===== config.mk =====
export PLATFORM = asap7
export DESIGN_NAME = operand_entry
export DESIGN_NICKNAME = d
export VERILOG_FILES = /design/src/rtl/operand_entry_pkg.sv /design/src/rtl/operand_entry_btn_repeat.sv /design/src/rtl/operand_entry.sv
export SDC_FILE = /design/constraint.sdc
export NUM_CORES = 1
export LEC_CHECK = 0
export BUFFER_PORTS_ARGS = -buffer_cell BUFx2_ASAP7_75t_R
export CORE_UTILIZATION = 60
export CORNER = BC
export CTS_CLUSTER_DIAMETER = 30
export DETAILED_ROUTE_END_ITERATION = 6
export PLACE_DENSITY = 0.86
export SYNTH_ARGS = -nofsm -noshare
export SYNTH_HDL_FRONTEND = slang
export SYNTH_SLANG_ARGS = --single-unit

===== constraint.sdc =====
# times in ps, capacitances in fF
create_clock -name clk -period 557 [get_ports clk]
set_clock_uncertainty 5 [all_clocks]
set_input_delay 27.85 -clock clk [delete_from_list [all_inputs] [get_ports clk]]
set_output_delay 27.85 -clock clk [all_outputs]
set_load 10 [all_outputs]

===== src/rtl/operand_entry_pkg.sv =====
// Shared constants and helpers for the operand-entry editor: state encoding,
// button indices, default repeat timing and the single-nibble edit rule.
package operand_entry_pkg;

   typedef enum logic [1:0] {
      ST_IDLE   = 2'd0,
      ST_EDIT_A = 2'd1,
      ST_EDIT_B = 2'd2
   } state_t;

   localparam int unsigned BTN_INC   = 0;
   localparam int unsigned BTN_DEC   = 1;
   localparam int unsigned BTN_LEFT  = 2;
   localparam int unsigned BTN_RIGHT = 3;

   localparam int unsigned REPEAT_DLY_DEF = 25_000_000;
   localparam int unsigned REPEAT_PER_DEF = 5_000_000;
   localparam int unsigned CW_DEF         = 25;

   // Simultaneous inc and dec clear the nibble; otherwise wrap mod 16 with no carry out.
   function automatic logic [3:0] step_nibble(input logic [3:0] nib,
                                              input logic       inc,
                                              input logic       dec);
      logic [3:0] res;
      if (inc && dec) begin
         res = 4'd0;
      end else if (inc) begin
         res = nib + 4'd1;
      end else if (dec) begin
         res = nib - 4'd1;
      end else begin
         res = nib;
      end
      return res;
   endfunction

endpackage


===== src/rtl/operand_entry_btn_repeat.sv =====
// Hold-to-repeat generator for one button: merges the debounced pulse with
// auto-repeat steps so that a coincident pulse and repeat count as one step.
module btn_repeat
   import operand_entry_pkg::*;
#(
   parameter int unsigned REPEAT_DLY = REPEAT_DLY_DEF,
   parameter int unsigned REPEAT_PER = REPEAT_PER_DEF,
   parameter int unsigned CW         = CW_DEF
) (
   input  logic clk,
   input  logic rst,
   input  logic enable,
   input  logic level,
   input  logic pulse,
   output logic step
);

   logic [CW-1:0] cnt_r;
   logic          rep_r;
   logic          hit_s;

   // A repeat fires on the last cycle of the initial delay, then every period.
   always_comb begin
      hit_s = 1'b0;
      if (enable && level) begin
         if (rep_r) begin
            hit_s = (cnt_r == CW'(REPEAT_PER - 1));
         end else begin
            hit_s = (cnt_r == CW'(REPEAT_DLY - 1));
         end
      end else begin
         hit_s = 1'b0;
      end
   end

   assign step = enable && (pulse || hit_s);

   // Hold counter and repeating flag; released or disabled buttons start over.
   always_ff @(posedge clk or posedge rst) begin
      if (rst) begin
         cnt_r <= {CW{1'b0}};
         rep_r <= 1'b0;
      end else if (!enable || !level) begin
         cnt_r <= {CW{1'b0}};
         rep_r <= 1'b0;
      end else if (hit_s) begin
         cnt_r <= {CW{1'b0}};
         rep_r <= 1'b1;
      end else begin
         cnt_r <= cnt_r + {{(CW-1){1'b0}}, 1'b1};
      end
   end

endmodule


===== src/rtl/operand_entry.sv =====
// Cursor-based hex-nibble editor producing the registered operands A and B,
// with hold-to-repeat on inc/dec and a one-hot blink mask for the display.
module operand_entry
   import operand_entry_pkg::*;
#(
   parameter int unsigned REPEAT_DLY = REPEAT_DLY_DEF,
   parameter int unsigned REPEAT_PER = REPEAT_PER_DEF,
   parameter int unsigned CW         = CW_DEF
) (
   input  logic        clk,
   input  logic        rst,
   input  logic [3:0]  btn_pulse,
   input  logic [3:0]  btn_level,
   input  logic [4:0]  disp_sel,
   input  logic [1:0]  digit_grp,
   output logic [63:0] A,
   output logic [63:0] B,
   output logic [1:0]  state,
   output logic [1:0]  cursor,
   output logic [3:0]  blink
);

   state_t      state_r, next_st_s;
   logic [63:0] a_r, b_r, a_nx_s, b_nx_s;
   logic [1:0]  cursor_r, cur_nx_s;
   logic [3:0]  blink_r, blink_nx_s;
   logic        chg_s, edit_en_s, inc_s, dec_s;
   logic [5:0]  bit_base_s;
   logic        unused_lvl_s;

   assign unused_lvl_s = ^btn_level[3:2];

   // Next state follows disp_sel directly.
   always_comb begin
      next_st_s = ST_IDLE;
      case (disp_sel)
         5'd0:    next_st_s = ST_EDIT_A;
         5'd1:    next_st_s = ST_EDIT_B;
         default: next_st_s = ST_IDLE;
      endcase
   end

   // Edits are suppressed on the cycle the state changes, so switching operands never edits.
   assign chg_s      = (next_st_s != state_r);
   assign edit_en_s  = (state_r != ST_IDLE) && !chg_s;
   assign bit_base_s = {digit_grp, cursor_r, 2'b00};

   btn_repeat #(.REPEAT_DLY(REPEAT_DLY), .REPEAT_PER(REPEAT_PER), .CW(CW)) u_rep_inc (
      .clk    (clk),
      .rst    (rst),
      .enable (edit_en_s),
      .level  (btn_level[BTN_INC]),
      .pulse  (btn_pulse[BTN_INC]),
      .step   (inc_s)
   );

   btn_repeat #(.REPEAT_DLY(REPEAT_DLY), .REPEAT_PER(REPEAT_PER), .CW(CW)) u_rep_dec (
      .clk    (clk),
      .rst    (rst),
      .enable (edit_en_s),
      .level  (btn_level[BTN_DEC]),
      .pulse  (btn_pulse[BTN_DEC]),
      .step   (dec_s)
   );

   // Nibble read-modify-write and cursor update; the edit uses the pre-move cursor.
   always_comb begin
      a_nx_s   = a_r;
      b_nx_s   = b_r;
      cur_nx_s = cursor_r;
      if (chg_s) begin
         cur_nx_s = 2'd0;
      end else if (edit_en_s) begin
         if (state_r == ST_EDIT_A) begin
            a_nx_s[bit_base_s +: 4] = step_nibble(a_r[bit_base_s +: 4], inc_s, dec_s);
         end else begin
            b_nx_s[bit_base_s +: 4] = step_nibble(b_r[bit_base_s +: 4], inc_s, dec_s);
         end
         case ({btn_pulse[BTN_RIGHT], btn_pulse[BTN_LEFT]})
            2'b01:   cur_nx_s = cursor_r + 2'd1;
            2'b10:   cur_nx_s = cursor_r - 2'd1;
            default: cur_nx_s = cursor_r;
         endcase
      end else begin
         cur_nx_s = cursor_r;
      end
   end

   // Blink tracks the cursor only while editing.
   always_comb begin
      blink_nx_s = 4'b0000;
      if (next_st_s != ST_IDLE) begin
         blink_nx_s = 4'b0001 << cur_nx_s;
      end else begin
         blink_nx_s = 4'b0000;
      end
   end

   // Architectural registers.
   always_ff @(posedge clk or posedge rst) begin
      if (rst) begin
         state_r  <= ST_IDLE;
         a_r      <= 64'd0;
         b_r      <= 64'd0;
         cursor_r <= 2'd0;
         blink_r  <= 4'b0000;
      end else begin
         state_r  <= next_st_s;
         a_r      <= a_nx_s;
         b_r      <= b_nx_s;
         cursor_r <= cur_nx_s;
         blink_r  <= blink_nx_s;
      end
   end

   assign A      = a_r;
   assign B      = b_r;
   assign state  = state_r;
   assign cursor = cursor_r;
   assign blink  = blink_r;

endmodule


# == After elaboration in Yosys (flattened, before gate mapping) ==
# Index checks and enable logic that the tools add are counted.
# classes
shift,6
addsub,9
n_bitwise,2
n_eq_ne,9
n_mux,31
n_reduce_logical,21
# op_table
operator,count
bitwise mux 64 bit,2
indexed part select 4 x 8 -> 64 bit,2
indexed part select 64 x 7 -> 4 bit,2
2-to-1 mux 25 bit,4
variable shift 4 x 8 -> 64 bit (first input constant),1
2-to-1 mux 4 bit,13
adder 25 x 1 -> 25 bit (second input constant),2
equality test 25 x 23 -> 1 bit (second input constant),2
equality test 25 bit (second input constant),2
adder 4 x 1 -> 4 bit (second input constant),2
2-to-1 mux 1 bit,8
negator 6 -> 8 bit,1
one-hot mux 2 bit (2 select lines),2
nonzero test 2 bit,4
subtractor 4 x 1 -> 4 bit (second input constant),2
logical AND 1 bit,6
AND reduction 3 bit,2
equality test 5 x 1 -> 1 bit (second input constant),1
logical NOT 5 bit,1
equality test 2 x 1 -> 1 bit (second input constant),2
logical NOT 1 bit,4
logical OR 1 bit,4
2-to-1 mux 2 bit,2
<< shifter 1 x 2 -> 4 bit (first input constant),1
5 further kinds,6
# totals
ff_bits,188
elab_cells,87
out_inout_bits,136
in_bits,17

# == Logic depth before layout (Yosys ltp) ==
# Gate-level depths: netlist (run 1).
# logic_depth
ltp_word,17
mapped_depth,13
ltp_nobuf,8

# == Modules after synthesis ==
# Synthesis (run 1) repeated with hierarchy kept, for this count alone.
# hier_totals
hier_cells,1175
area_unflattened_um2,158.951
# by_module_without_submodules
mod,instances,cells_per_inst,seq_area_each_um2,area_each_um2
operand_entry,1,909,51.555,118.273
btn_repeat,2,133,9.856,20.339

# == Worst setup path before layout (run 1) ==
# OpenSTA, ideal clock, no wires.
# synth_path
path_kind,reg-to-reg
start,register state_r[1] (netlist: state[1])
end,register b_r[17] (netlist: B[17])
path_slack_ps,234.9
t_arrival_ps,302.4
synth_period_minus_slack_ps,322.1
setup_time_ps,14.7
t_required_ps,537.3
path_stages_with_launch,12
path_cell_list,DFFASRHQNx1 > INVx1 > AND3x1 > OA211x2 > BUFx2 > AO32x1 > BUFx3 > AND3x1 > AO21x1 > AO32x1 > BUFx2 > OA21x2
# synth_between
elab_chain_len,15
word_cells_on_any_way,25
cone_classes,eq/ne: 2; shift: 1; mux: 9; bitwise: 2; reduce/logical: 11
# synth_lines
item,line_no,source
start: declaration,operand_entry.sv:23,"state_t state_r, next_st_s;"
start signal: assignment,operand_entry.sv:108,state_r <= next_st_s;
inequality test 2 bit,operand_entry.sv:44,assign chg_s = (next_st_s != state_r);
logical NOT 1 bit,operand_entry.sv:45,assign edit_en_s = (state_r != ST_IDLE) && !chg_s;
logical AND 1 bit,operand_entry.sv:45,
logical AND 1 bit,operand_entry_btn_repeat.sv:25,if (enable && level) begin
2-to-1 mux 1 bit,operand_entry_btn_repeat.sv:25,
logical OR 1 bit,operand_entry_btn_repeat.sv:36,assign step = enable && (pulse || hit_s);
logical AND 1 bit,operand_entry_btn_repeat.sv:36,
2-to-1 mux 4 bit,operand_entry_pkg.sv:29,end else if (dec) begin
2-to-1 mux 4 bit,operand_entry_pkg.sv:27,end else if (inc) begin
2-to-1 mux 4 bit,operand_entry_pkg.sv:25,if (inc && dec) begin
2-to-1 mux 4 bit,operand_entry.sv:74,if (state_r == ST_EDIT_A) begin
2-to-1 mux 4 bit,operand_entry.sv:73,end else if (edit_en_s) begin
2-to-1 mux 4 bit,operand_entry.sv:71,if (chg_s) begin
indexed part select 4 x 8 -> 64 bit,operand_entry.sv:77,"b_nx_s[bit_base_s +: 4] = step_nibble(b_r[bit_base_s +: 4], inc_s, dec_s);"
bitwise mux 64 bit,operand_entry.sv:77,
end signal: assignment,operand_entry.sv:110,b_r <= b_nx_s;
end: declaration,operand_entry.sv:24,"logic [63:0] a_r, b_r, a_nx_s, b_nx_s;"
# Several ways; a longest one is shown, not always the timed one. The select of a mux whose other input is x is not followed.
# A chain may end at the register's enable or synchronous reset.

# == Final worst setup path (run 1) ==
# layout_path
start,register cursor_r[0] (netlist: cursor[0])
end,register b_r[43] (netlist: B[43])
# layout_between
elab_chain_len,10
word_cells_on_any_way,13
cone_classes,add/sub: 3; shift: 3; mux: 7
# layout_lines
item,line_no,source
start: declaration,operand_entry.sv:25,"logic [1:0] cursor_r, cur_nx_s;"
start signal: assignment,operand_entry.sv:111,cursor_r <= cur_nx_s;
indexed part select 64 x 7 -> 4 bit,operand_entry.sv:77,
subtractor 4 x 1 -> 4 bit,operand_entry_pkg.sv:30,res = nib - 4'd1;
2-to-1 mux 4 bit,operand_entry_pkg.sv:29,
2-to-1 mux 4 bit,operand_entry_pkg.sv:27,
2-to-1 mux 4 bit,operand_entry_pkg.sv:25,
2-to-1 mux 4 bit,operand_entry.sv:74,
2-to-1 mux 4 bit,operand_entry.sv:73,
2-to-1 mux 4 bit,operand_entry.sv:71,
indexed part select 4 x 8 -> 64 bit,operand_entry.sv:77,
bitwise mux 64 bit *,operand_entry.sv:77,
# Mark *: on every way between the ends. The rest lies on a longest branch, timed or not. The select of a mux whose other input is x is not followed.

==> results of run 1 <==
registers in the layout (all words and copies together), names as in the netlist:
name	cells
u_rep_dec.rep_r	1
u_rep_inc.rep_r	1
blink	4
B	64
state	2
u_rep_inc.cnt_r	25
u_rep_dec.cnt_r	25
cursor	2
A	64
routing by layer:
metal / up-vias / share of wire [%]
M5: 0 / 2.9
M3: 1023 / 52
M6: 0 / 0
M7: - / 0
M4: 124 / 13
M2: 6483 / 32
M1: 4324 / -
final timing paths:
kind / from / to / slack [ps]
setup / recovery: cursor[0] / B[43] / 130
hold / removal: rst / B[40] / -2
setup reg to reg: cursor[0] / B[43] / 130
hold reg to reg: u_rep_inc.rep_r / u_rep_inc.rep_r / 38
max in group asynchronous: rst / A[9] / 430
min in group clk: disp_sel[1] / blink[0] / 2
what timing repair did:
| item | CTS | global route |
|---|---|---|
| endpoints found under the hold margin | 63 | 0 |
| hold buffers | 8 | 0 |
| gates resized for setup | 0 | 0 |
logic make-up (layout without fill, tap and decap cells):
| group | count (synthesis) | in the layout |
|---|---|---|
| and+or+nand+nor | 390 | 390 |
| AOI/OAI and AO/OA | 332 | 332 |
| buffers and inverters | 243 | 367 |
| DFF | 188 | 188 |
| xor gates and xnor gates | 16 | 16 |
| other | 1 | 188 |
cell type report:
type | instances | share of cell area [%]
multi-input combinational | 738 | 40.8
sequential | 188 | 38.9
timing repair buffer | 162 | 6.55
tie | 188 | 4.49
inverter | 174 | 4.17
clock buffer | 21 | 2.29
tap | 120 | 1.91
clock inverter | 10 | 0.844
metrics by stage:
stage	cell area, sq um	std cells	util, %	setup slack [ps]
finish	183	1601	69.5	130
CTS	183	1601	69.5	146
global placement	177	1562	67.1	158
floorplan	167	1357	-	169
global route	183	1601	69.5	121
detailed placement	177	1562	67.1	147
placed cells by master, fill, tap and decap left out, types with 16 or more instances in the layout:
master	instances
TIEHIx1_ASAP7_75t_R	188
AO21x1_ASAP7_75t_R	92
OA211x2_ASAP7_75t_R	23
BUFx10_ASAP7_75t_R	16
NOR2x1_ASAP7_75t_R	17
AND2x2_ASAP7_75t_R	49
DFFASRHQNx1_ASAP7_75t_R	188
AOI21x1_ASAP7_75t_R	18
NAND2x1_ASAP7_75t_R	141
AO221x1_ASAP7_75t_R	18
OR4x1_ASAP7_75t_R	19
AND3x1_ASAP7_75t_R	66
BUFx2_ASAP7_75t_R	158
INVx1_ASAP7_75t_R	173
OAI21x1_ASAP7_75t_R	24
OR2x2_ASAP7_75t_R	27
OA21x2_ASAP7_75t_R	126
OR3x1_ASAP7_75t_R	39
critical path, delay by kind of cell, from the launching register on:
| family | cells | cell delay, ps |
|---|---|---|
| simple gates | 4 | 179 |
| compound gates | 4 | 108 |
| flops | 1 | 47 |
| buf+inv | 1 | 39 |
power groups by stage:
stage          logic, mW  registers [mW]  clock network (mW)
4_1_cts           0.0880           0.326               0.422
5_1_grt           0.0935           0.326               0.436
3_3_place_gp      0.0863           0.335                   0
3_5_place_dp      0.0870           0.335                   0
6_report          0.0897           0.326               0.422
2_1_floorplan     0.0766           0.338                   0
Yosys cell counts (all sizes together):
| cell | number |
|---|---|
| AO22 | 4 |
| NOR2 | 17 |
| XNOR2 | 7 |
| DFFASRHQN | 188 |
| AND3 | 66 |
| OAI22 | 1 |
| OR5 | 9 |
| AO21 | 92 |
| INV | 174 |
| AO221 | 18 |
| OR3 | 39 |
| AOI211 | 2 |
| AO31 | 2 |
| NAND3 | 3 |
| AOI21 | 18 |
| OA211 | 23 |
| AND4 | 11 |
| AOI22 | 3 |
| XOR2 | 9 |
| BUF | 69 |
| TIEHI | 1 |
| OA33 | 2 |
| AND5 | 2 |
| NAND2 | 141 |
| NOR3 | 5 |
| OAI21 | 24 |
| OR2 | 27 |
| OA31 | 3 |
| AO211 | 7 |
| OR4 | 19 |
| AND2 | 51 |
| AO32 | 7 |
| OA21 | 126 |
==> results.md, run 1 <==
Outcome:
- The flow ran to the end, but the final reports show violations.
- The checks that failed: hold timing.

Clocking:
- The TritonCTS clock tree is built.
- The tree is rooted in a BUFx4_ASAP7_75t_R.
- After clock tree synthesis, the clock-pin slew on the worst setup and hold paths is ~15 ps.
- The H-tree depth is 4.
- For this design, the sink count on the clock tree is around 190.
- The number of buffers added by the clock tree synthesis step is 17.
- The post-CTS setup-driven buffer insertion count is 0.
- The largest buffer count on any clock path is 2.
- The clock latency on the worst-skew pair is ~65 ps.

STA:
- The number of endpoints with negative hold slack in the final report is 8.
- The final critical delay including setup and external delays is ~430 ps.
- The transition at the pin with the smallest max-transition slack is approximately 180 ps.
- The final setup violation count is 0.
- Static timing analysis puts the maximum clock frequency at between 2 and 2.5 GHz.
- The worst hold slack across all endpoints is -1.99 ps.
- The max-slew headroom at the worst pin is between 40% and 50%.
- The count of pins over their slew limit was 0.
- The post-route setup TNS is 0 ps.
- The period utilization is around 77%.
- Setup repair after global routing left no endpoint under its margin.

Floorplanning:
- The die width is 18.3 microns.
- Row generation in the floorplan step produced 60 rows.
- For this configuration, the core starts out at a cell density of 60.4%.
- The die outline area is ~330 sq um.
- In this run the standard cell core region covers 263 sq um.
- The height of the die is roughly 18 microns.
- In this run the count of I/O pins placed on the die edge is approximately 150.

GRT:
- In the global route stage, M4 resource usage came out at under 10%.
- Entering global routing, the biggest net connects 87 pins.
- For this run, the total global-route usage over all layers was measured as about an eighth.
- The first global-routing pass estimated between 5 and 6 mm of wire.
- In the global route stage, M3 resource usage came out at 26.9%.
- The layer flagged by global routing as most heavily used is M2.
- The via count of the first global-routing pass is around 11,000.
- Global routing used between 20 and 30% of the available M2 tracks.
- The aggregate global routing overflow is 0.

Finish:
- The sequential cell area is ~70 sq um.
- From synthesis to final layout, the design area changed by 15.1%.
- In the final design database the tool counted 1,486 nets.
- The number of inserted filler cells in the final layout is roughly 1,400.
- The multi-input combinational cells in the finished layout cover a total of around 75 sq um.
- The number of antenna diodes in the final layout is 0.
- The share of final-layout standard cells stronger than drive strength 1 is 30.6%.

Setup path:
- STA puts the critical path data arrival time at 470 ps.
- The critical path start-end classification is register to register.
- The signal on the critical path passes through BUFx6f -> AND2x2 -> AO21x1 -> OA33x2 -> AO22x1 -> OR2x2 -> OR5x1 -> AND4x1 -> OAI21x1.
- The data required time at the worst endpoint is 600 ps.
- The length in cells of the worst reg-to-reg path is 9.
- The maximum fanout along the worst path is 86.
- The worst setup path is captured at a register.
- The slowest stage of the critical path belongs to the cell AND4x1_ASAP7_75t_R.
- For this run, the slowest stage of the critical path takes between 60 and 70 ps.
- The startpoint type of the worst setup path is a register.

Power:
- Per report_power, the combinational group accounts for between 10% and 20% of the total.
- The ratio of total power to cell area is approximately 4600 nW/um^2.
- The internal power consumption is roughly 570 uW.
- Of the total power, the share spent switching nets is a little under a third.
- The proportion of power drawn by the clock network is 50.4%.
- The share of total power in sequential cells is between 30% and 40%.
- The total leakage power is about 100 nW.
- The maximum ir drop on the vdd rail is ~0.0024 V.
- The design draws about 840 uW.
- The net switching power figure is between 200 and 300 uW.

Synth:
- The share of synthesized cell area in and, or, nand and nor gates is roughly 22%.
- Ranked by total cell area, the synthesized netlist is headed by DFFASRHQNx1_ASAP7_75t_R, OA21x2_ASAP7_75t_R, NAND2x1_ASAP7_75t_R.
- The top cell type by total area after synthesis is DFFASRHQNx1_ASAP7_75t_R.
- The count of yosys warnings during synthesis is 1.
- The post-synthesis instance total is between 1,000 and 1,500.
- After synthesis, the largest family of logic cells by area is compound AO/OA/AOI/OAI gates.
- The synthesized netlist devotes under 10% of its cell area to XOR and XNOR gates.
- The mean instance size in the synthesized netlist is 0.136 sq um.
- The fraction of the mapped netlist area in adder cells is 0%.
- The sequential area share after synthesis is ~45%.
- Summed over its instances, the top area cell type makes up about 45% of the synthesized netlist area.
- Summing every instance area after synthesis gives ~160 sq um.
- The number of unique standard cell types used by synthesis is 39.
- Counting flops and latches in the post-synthesis netlist gives ~190.
- The synthesized netlist devotes between 20% and 30% of its cell area to compound gates.

Detailed routing:
- Dividing the detail-routed wire length by the instance count gives around 2.2 microns.
- The number of DRC violations after detailed-routing iteration 0 is roughly 260.
- The final layout contains routed wiring with a total length of 3.58 mm.
- The number of vias after detailed routing is approximately 12,000.
- The via-per-instance ratio is ~7.5.
- The wire length the detailed router placed on M2 is around 1.1 mm.
- The first-pass iteration count of the detailed router is 4.
- For this run, design rule violations remaining after detail routing come to 0.
- The detailed-routed wire length on M3 is around 1.8 mm.
- The number of routed nets with antenna violations is 0.
- The routed design uses approximately 480 microns of M4 wire.

Min path:
- The type of the tightest min-delay check is primary input to async pin.

Place:
- The count of input and output buffers is 150.
- The HPWL after detailed placement is approximately 2.5 mm.
- The congestion estimate from routability-driven global placement came to 0.564.

Run:
- The number of max-cap violations is 0.
Power figures use the tool's default switching activity.
==> run 2: changes to the inputs <==
--- a/config.mk
+++ b/config.mk
@@ -5,12 +5,13 @@
 export SDC_FILE = /design/constraint.sdc
 export NUM_CORES = 1
 export LEC_CHECK = 0
+export ABC_AREA = 1
 export BUFFER_PORTS_ARGS = -buffer_cell BUFx2_ASAP7_75t_R
-export CORE_UTILIZATION = 60
+export CORE_UTILIZATION = 54
 export CORNER = BC
 export CTS_CLUSTER_DIAMETER = 30
 export DETAILED_ROUTE_END_ITERATION = 6
-export PLACE_DENSITY = 0.86
+export PLACE_DENSITY = 0.82
 export SYNTH_ARGS = -nofsm -noshare
 export SYNTH_HDL_FRONTEND = slang
 export SYNTH_SLANG_ARGS = --single-unit
==> constraint.sdc (replaced) <==
# times in ps, capacitances in fF
create_clock -name clk -period 375 [get_ports clk]
set_clock_uncertainty 5 [all_clocks]
set_input_delay 18.75 -clock clk [delete_from_list [all_inputs] [get_ports clk]]
set_output_delay 18.75 -clock clk [all_outputs]
set_load 10 [all_outputs]
==> results.md, run 2 <==
Synth:
- The count of state elements after synthesis is 188 (unchanged).
- The commonest cells after synthesis are INVx1_ASAP7_75t_R, DFFASRHQNx1_ASAP7_75t_R, NOR2x1_ASAP7_75t_R.
- Ranked by total cell area, the synthesized netlist is headed by DFFASRHQNx1_ASAP7_75t_R, NOR2x1_ASAP7_75t_R, AOI21x1_ASAP7_75t_R.
- The mean instance size in the synthesized netlist is 0.135 sq um (-0.88%).
- The proportion of register bits with asynchronous set or reset after synthesis was 100% (unchanged).
- The post-synthesis instance total was 1,201 (+2.6%).
- The sequential area share after synthesis is 44.0% (-0.77 points).
- Among all flip-flop cells after synthesis, the most frequent one is DFFASRHQNx1_ASAP7_75t_R.
- The count of yosys warnings during synthesis is 1 (unchanged).
- The number of unique standard cell types used by synthesis is 35 (-10%).
- In the post-synthesis netlist, the cell with the most instances is INVx1_ASAP7_75t_R.
- The post-synthesis instance area is 162 sq um (+1.8%).
- The top cell type by total area after synthesis is DFFASRHQNx1_ASAP7_75t_R.
- The area fraction of the dominant cell type after synthesis is 44.0% (-0.77 points).

Power:
- The net switching power figure is 755 uW (+180%).
- The share of total power in sequential cells is 32.0% (-6.9 points).
- The share of total power in combinational logic was 34.2% (+24 points).
- The internal power consumption is 1.02 mW (+78%).
- The ratio of total power to cell area is 9370 nW/um^2 (+100%).
- The fraction of power spent switching nets is 42.6% (+11 points).
- The proportion of power drawn by the clock network was 33.8% (-17 points).
- The total leakage power is 98.5 nW (-4.8%).
- The maximum ir drop on the vdd rail is 0.00535 V (+120%).

Detailed routing:
- The wire length the detailed router placed on M2 is 1.22 mm (+6.7%).
- The detailed-routed wire length on M3 was 1.76 mm (-4.4%).
- The via-per-instance ratio was 6.99 (-6.3%).
- The number of DRC violations after detailed-routing iteration 0 is 233 (-9.7%).
- The M4 wirelength from detailed routing is 445 microns (-7.3%).
- The post-detailed-route wirelength per cell is 2.07 microns (-7.2%).
- The number of routed nets with antenna violations is 0 (unchanged).
- The DRC violation count after routing is 0 (unchanged).
- The first-pass iteration count of the detailed router is 4 (unchanged).
- The detailed-route wire length came to 3.51 mm (-1.8%).
- The number of vias after detailed routing was 11,900 (-0.84%).

STA:
- The final setup violation count is 0 (unchanged).
- The number of endpoints with negative hold slack in the final report was 0 (-8).
- The transition at the pin with the smallest max-transition slack is 298 ps (+120 ps).
- The upper clock frequency limit is 2.83 GHz (+21%).
- Setup repair after global routing left no endpoint under its margin.
- The count of pins over their slew limit is 0 (unchanged).
- The final critical delay including setup and external delays is 354 ps (-73.4 ps).
- The post-route setup TNS is 0 ps (unchanged).
- The max-slew headroom at the worst pin is 6.72% (-37 points).
- The period utilization came to 94.4% (+18 points).

Place:
- The HPWL after detailed placement was 2.61 mm (+2.3%).
- The final RePlAce weighted congestion was 0.595 (+5.5%).
- The post-placement cell count is 1,641 (+5.1%).
- The count of input and output buffers is 150 (unchanged).

Floorplanning:
- The die width was 19.3 microns (+5.6%).
- The number of rows created at floorplan came to 63 (+5.0%).
- The number of I/O pins is 153 (unchanged).
- The height of the die is 19.3 microns (+5.6%).
- The die outline area was 373 sq um (+12%).
- The initial cell density of the core came to 55.1% (-5.3 points).
- The area inside the core boundary is 294 sq um (+12%).

GRT:
- The global routing usage summed across all routing layers is 11.8% (-0.93 points).
- The largest net degree at the start of global routing is 100 (+15%).
- The aggregate global routing overflow is 0 (unchanged).
- The global-route wire length before repair came to 5.54 mm (-0.61%).
- The via count of the first global-routing pass is 10,800 (-0.53%).

Finish:
- The area growth from synthesis to layout is 16.9%.
- The share of final-layout standard cells stronger than drive strength 1 is 21.4% (-9.2 points).
- The area taken by multi-input logic gates was 76.8 sq um (+2.8%).
- The count of non-filler cells in the finished layout was 1,695 (+5.9%).
- In the layout the commonest cells are INVx1_ASAP7_75t_R, DFFASRHQNx1_ASAP7_75t_R, TIEHIx1_ASAP7_75t_R.
- The sequential cell area is 71.3 sq um (unchanged).
- The number of inserted filler cells in the final layout came to 1,510 (+12%).
- Leaving out fill and tap cells, the most frequent cell in the layout is INVx1_ASAP7_75t_R.
- The final net count is 1,575 (+6.0%).
- The number of diodes was 0 (unchanged).

Setup path:
- The data required time at the worst endpoint was 419 ps (-181 ps).
- By startpoint and endpoint, the worst setup path is classified as register to register.
- The data arrival at the endpoint of the critical path is 398 ps (-72 ps).
- The maximum fanout along the worst path is 16 (-81%).
- The worst setup path is captured at a register.
- The startpoint type of the worst setup path is a register.

Clocking:
- The clock transition at the register clock pins on the worst setup and hold paths after CTS is 14 ps (about the same).
- The post-CTS setup-driven buffer insertion count is 0 (unchanged).
- The clock latency on the worst-skew pair is 66 ps (about the same).
- The number of buffers added by the clock tree synthesis step is 17 (unchanged).
- The master cell of the clock root buffer is BUFx4_ASAP7_75t_R.
- The total number of clock tree sinks is 188 (unchanged).
- The number of gates given a new drive strength after cts is 0 (unchanged).
- The largest buffer count on any clock path came to 2 (unchanged).
- The H-tree depth is 4 (unchanged).
- The count of hold buffers inserted by post-cts repair is 23 (+15).
- The TritonCTS clock tree is built.

Min path:
- The path class of the tightest hold or removal check is primary input to register.

Outcome:
- The run finished with clean final reports.

Run:
- The number of max-cap violations came to 0 (unchanged).
==> run 2: changes by cell type after synthesis, moves of 17 or more <==
cell                 before  now
OR2x2_ASAP7_75t_R        27    3
AOI22x1_ASAP7_75t_R       3   25
AOI21x1_ASAP7_75t_R      18  100
INVx1_ASAP7_75t_R       174  211
NOR2x1_ASAP7_75t_R       17  187
OA211x2_ASAP7_75t_R      23    0
OA21x2_ASAP7_75t_R      126   15
OAI21x1_ASAP7_75t_R      24   53
NAND2x1_ASAP7_75t_R     141   75
AO221x1_ASAP7_75t_R      18    0
BUFx2_ASAP7_75t_R        56   18
OR4x1_ASAP7_75t_R        19    2
OR3x1_ASAP7_75t_R        39    1
AO22x1_ASAP7_75t_R        3   28
==> run 2: kinds of logic (layout without fill, tap and decap cells) <==
family	after synthesis	after routing	share of synthesized area, %
other cells	1	188	0.0270
flops	188	188	44.0
simple gates	441	441	25.7
buf+inv	259	440	8.45
xor+xnor	8	8	0.793
compound gates	304	304	21.0
==> run 2: worst max-delay path, cell delays in order, from the launching register on <==
cell and delay [ps]:
DFFASRHQNx1_ASAP7_75t_R 58, BUFx3_ASAP7_75t_R 27, NOR2x2_ASAP7_75t_R 23, BUFx3_ASAP7_75t_R 30, AOI22x1_ASAP7_75t_R 15, AOI21x1_ASAP7_75t_R 13, OAI21x1_ASAP7_75t_R 13, NAND2x1_ASAP7_75t_R 15
AND2x2_ASAP7_75t_R 21, NAND2x2_ASAP7_75t_R 10, OAI21x1_ASAP7_75t_R 16, AND2x2_ASAP7_75t_R 21, OR3x1_ASAP7_75t_R 19, BUFx3_ASAP7_75t_R 29, AOI21x1_ASAP7_75t_R 14
==> run 2: metrics by stage <==
step                      cell area [sq um]  total power [mW]  hold slack (ps)  worst slack, ps  utilization (%)
after CTS                               189              1.77            0.484             29.1             64.3
after detailed placement                182              1.18             35.0             32.0             62.0
after floorplan                         170              1.11             21.0             68.1                -
after global routing                    189              1.82             1.07             16.3             64.4
final                                   189              1.77            0.399             21.2             64.4
after global placement                  182              1.17             35.0             32.3             62.0
==> run 2: worst paths after layout <==
| path | start | to | slack [ps] | cells past startpoint |
|---|---|---|---|---|
| max | cursor[0] | B[26] | 21 | 14 |
| min | btn_level[1] | u_rep_dec.cnt_r[3] | 0.4 | 5 |
| max reg2reg | cursor[0] | B[26] | 21 | 14 |
| min reg2reg | u_rep_inc.cnt_r[19] | u_rep_inc.cnt_r[19] | 37 | 1 |
| max in group asynchronous | rst | A[0] | 257 | 6 |
| min in group asynchronous | rst | u_rep_dec.cnt_r[4] | 4 | 5 |
==> run 2: power by group through the flow <==
stage / Combinational (mW) / Clock [mW] / Sequential, mW
floorplan: 0.534 / 0 / 0.578
global placement: 0.593 / 0 / 0.580
detailed placement: 0.597 / 0 / 0.580
CTS: 0.603 / 0.600 / 0.567
global route: 0.628 / 0.623 / 0.569
finish: 0.605 / 0.599 / 0.567
==> run 2: final cells by class <==
type	count	share of cell area [%]
Multi-Input combinational cell	753	40.6
Sequential cell	188	37.7
Timing Repair Buffer	191	7.58
Inverter	219	5.17
Tie cell	188	4.35
Clock buffer	20	2.00
Tap cell	126	1.94
Clock inverter	10	0.647
==> run 2: layer usage <==
metal  share of wire (%)  up-vias  GRT usage (%)
M5                   2.3        0           2.25
M4                    13      105           2.94
M7                     0        -              0
M6                     0        0              0
M2                    35     6539           28.4
M1                     -     4339              -
M3                    50      870           24.0
==> run 3: changes to the inputs <==
==> constraint.sdc (replaced) <==
# times in ps, capacitances in fF
create_clock -name clk -period 375 [get_ports clk]
set_clock_uncertainty 5 [all_clocks]
set_input_delay 75 -clock clk [delete_from_list [all_inputs] [get_ports clk]]
set_output_delay 75 -clock clk [all_outputs]
set_load 10 [all_outputs]
==> results.md, run 3 (synthesized netlist as in run 2, its figures left out) <==
STA:
- The transition at the pin with the smallest max-transition slack is 134 ps (-165 ps).
- The number of endpoints with negative hold slack in the final report is 0 (unchanged).
- The max-slew headroom at the worst pin is 58.2% (+52 points).
- The final setup violation count is 0 (unchanged).
- The period utilization was 96.8% (+2.4 points).
- The upper clock frequency limit is 2.76 GHz (-2.5%).
- Setup repair after global routing left no endpoint under its margin.
- The post-route setup TNS is 0 ps (unchanged).
- The final critical delay including setup and external delays is 363 ps (+9.07 ps).
- The count of pins over their slew limit was 0 (unchanged).

GRT:
- The largest net degree at the start of global routing is 62 (-38%).
- The via count of the first global-routing pass came to 10,800 (+0.51%).
- The global-route wire length before repair is 5.46 mm (-1.3%).
- The aggregate global routing overflow is 0 (unchanged).
- The global routing usage summed across all routing layers is 11.6% (-0.18 points).

Finish:
- From synthesis to final layout, the design area changed by 16.4%.
- The count of non-filler cells in the finished layout is 1,678 (-1.0%).
- The number of diodes is 0 (unchanged).
- The library cells used most frequently in the layout, excluding fill and tap cells, are INVx1_ASAP7_75t_R, DFFASRHQNx1_ASAP7_75t_R, TIEHIx1_ASAP7_75t_R.
- The most frequent standard cell in the layout excluding fill and tap cells is INVx1_ASAP7_75t_R.
- The final net count is 1,556 (-1.2%).
- The share of final-layout standard cells stronger than drive strength 1 came to 20.6% (-0.86 points).
- The number of inserted filler cells in the final layout is 1,540 (+2.0%).

Place:
- The HPWL after detailed placement is 2.62 mm (+0.51%).
- The post-placement cell count is 1,646 (+0.30%).
- The final RePlAce weighted congestion was 0.577 (-3.1%).
- The count of input and output buffers is 150 (unchanged).

Power:
- The net switching power figure was 764 uW (+1.2%).
- The share of total power in sequential cells was 32.0% (about the same).
- The total leakage power came to 97.8 nW (-0.72%).
- The share of total power in combinational logic is 33.8% (-0.4 points).
- The maximum ir drop on the vdd rail is 0.00503 V (-6.0%).
- The internal power consumption came to 1.02 mW (about the same).
- The ratio of total power to cell area is 9460 nW/um^2 (+1.0%).
- The fraction of power spent switching nets was 42.9% (+0.28 points).
- The proportion of power drawn by the clock network was 34.2% (+0.4 points).

Detailed routing:
- The post-detailed-route wirelength per cell is 2.10 microns (+1.2%).
- The DRC violation count after routing is 0 (unchanged).
- The via-per-instance ratio is 6.96 (-0.43%).
- The first-pass iteration count of the detailed router was 4 (unchanged).
- The number of vias after detailed routing was 11,700 (-1.4%).
- The detailed-route wire length came to 3.52 mm (+0.14%).
- The number of routed nets with antenna violations is 0 (unchanged).
- The number of DRC violations after detailed-routing iteration 0 is 242 (+3.9%).

Floorplanning:
- The number of rows created at floorplan came to 63 (unchanged).
- The area inside the core boundary is 294 sq um (unchanged).
- The initial cell density of the core is 55.1% (unchanged).
- The die outline area is 373 sq um (unchanged).
- The height of the die was 19.3 microns (unchanged).
- The die width came to 19.3 microns (unchanged).
- The number of I/O pins is 153 (unchanged).

Clocking:
- Clock tree synthesis selected as its root buffer the cell BUFx4_ASAP7_75t_R.
- The total number of clock tree sinks is 188 (unchanged).
- The clock latency on the worst-skew pair is 67 ps (about the same).
- The H-tree depth was 4 (unchanged).
- The number of buffers added by the clock tree synthesis step was 17 (unchanged).
- The clock transition at the register clock pins on the worst setup and hold paths after CTS is 16 ps (about the same).
- The number of gates given a new drive strength after cts was 0 (unchanged).
- The post-CTS setup-driven buffer insertion count came to 0 (unchanged).
- TritonCTS built the clock tree.
- The largest buffer count on any clock path is 2 (unchanged).
- The count of hold buffers inserted by post-cts repair is 0 (-100%).

Setup path:
- The setup slack of the most critical reg-to-reg path came to 12 ps (-9 ps).
- The worst setup path is captured at a register.
- The slowest cell on the critical path is DFFASRHQNx1_ASAP7_75t_R.
- Traced cell by cell, the critical path runs through NOR2x2 -> AOI22x1 -> AOI21x1 -> OAI21x1 -> NAND2x1 -> AND2x2 -> NAND2x2 -> OAI21x1 -> AND2x2 -> OR3x1 -> BUFx3 -> AOI21x1.
- The worst register-to-register path ends at B[10].
- STA classifies the critical path startpoint as a register.
- The start point of the critical path is cursor[1].
- The critical path ends at B[10].
- The critical path start-end classification is register to register.
- The data arrival at the endpoint of the critical path is 407 ps (+9 ps).
- The maximum fanout along the worst path came to 24 (+8).
- The largest incremental delay on the critical path was 73 ps (+16 ps).
- The length in cells of the worst reg-to-reg path is 12 (-2).
- The data required time at the worst endpoint is 419 ps (about the same).
- The startpoint identified for the worst register-to-register timing path is cursor[1].

Min path:
- The type of the tightest min-delay check is primary input to async pin.

Outcome:
- The flow ran to the end, and the final reports show no timing, DRC or antenna violations.

Run:
- The number of max-cap violations came to 0 (unchanged).
==> run 3: layer usage <==
metal  GRT usage, %  up-vias  routed length (microns)
M6                0        0                        0
M7                0        -                        0
M5             2.18        0                       93
M2             27.7     6379                     1190
M4             3.12      110                      484
M3             23.8      891                     1750
M1                -     4304                        -
==> run 3: cell type report <==
class	count	area, sq um	area share [%]
clock inverters	12	1.66	0.883
flip-flops and latches	188	71.3	37.9
clock buffers	20	3.75	1.99
well taps	126	3.67	1.95
multi-input cells	753	76.8	40.8
inverters	219	9.78	5.20
repair buffers	172	13.1	6.95
tie cells	188	8.22	4.37
==> run 3: worst min-delay path by stage <==
stage                     slack (ps)                  end  cells after the start
after floorplan                   33  u_rep_inc.cnt_r[19]                      1
after global placement            34  u_rep_inc.cnt_r[19]                      1
after detailed placement          35  u_rep_inc.cnt_r[19]                      1
after CTS                         26             state[1]                      3
after global routing              24             blink[1]                      2
final                             23             state[1]                      2
==> run 3: power by group through the flow <==
stage                     Sequential [mW]  Combinational, mW  Clock (mW)
after global placement              0.583              0.594           0
after global routing                0.572              0.623       0.635
after floorplan                     0.578              0.534           0
after CTS                           0.571              0.600       0.613
after detailed placement            0.584              0.598           0
final                               0.570              0.602       0.610
==> run 3: stage by stage <==
stage	setup slack, ps	hold WS, ps	utilization (%)	instance area [sq um]	power (mW)
finish	12.1	23.2	64.1	188	1.78
global route	1.76	23.6	64.1	188	1.83
CTS	18.1	25.6	64.1	188	1.78
detailed placement	20.8	35.2	62.2	183	1.18
global placement	24.8	34.3	62.2	183	1.18
floorplan	56.8	33.5	-	170	1.11
==> run 3: critical path: cells and delay by family (launching register included) <==
family                 cells  cell delay (ps)
AO/OA/AOI/OAI              5               84
buffers and inverters      1               29
flip-flops                 1               73
AND/OR/NAND/NOR            6              144
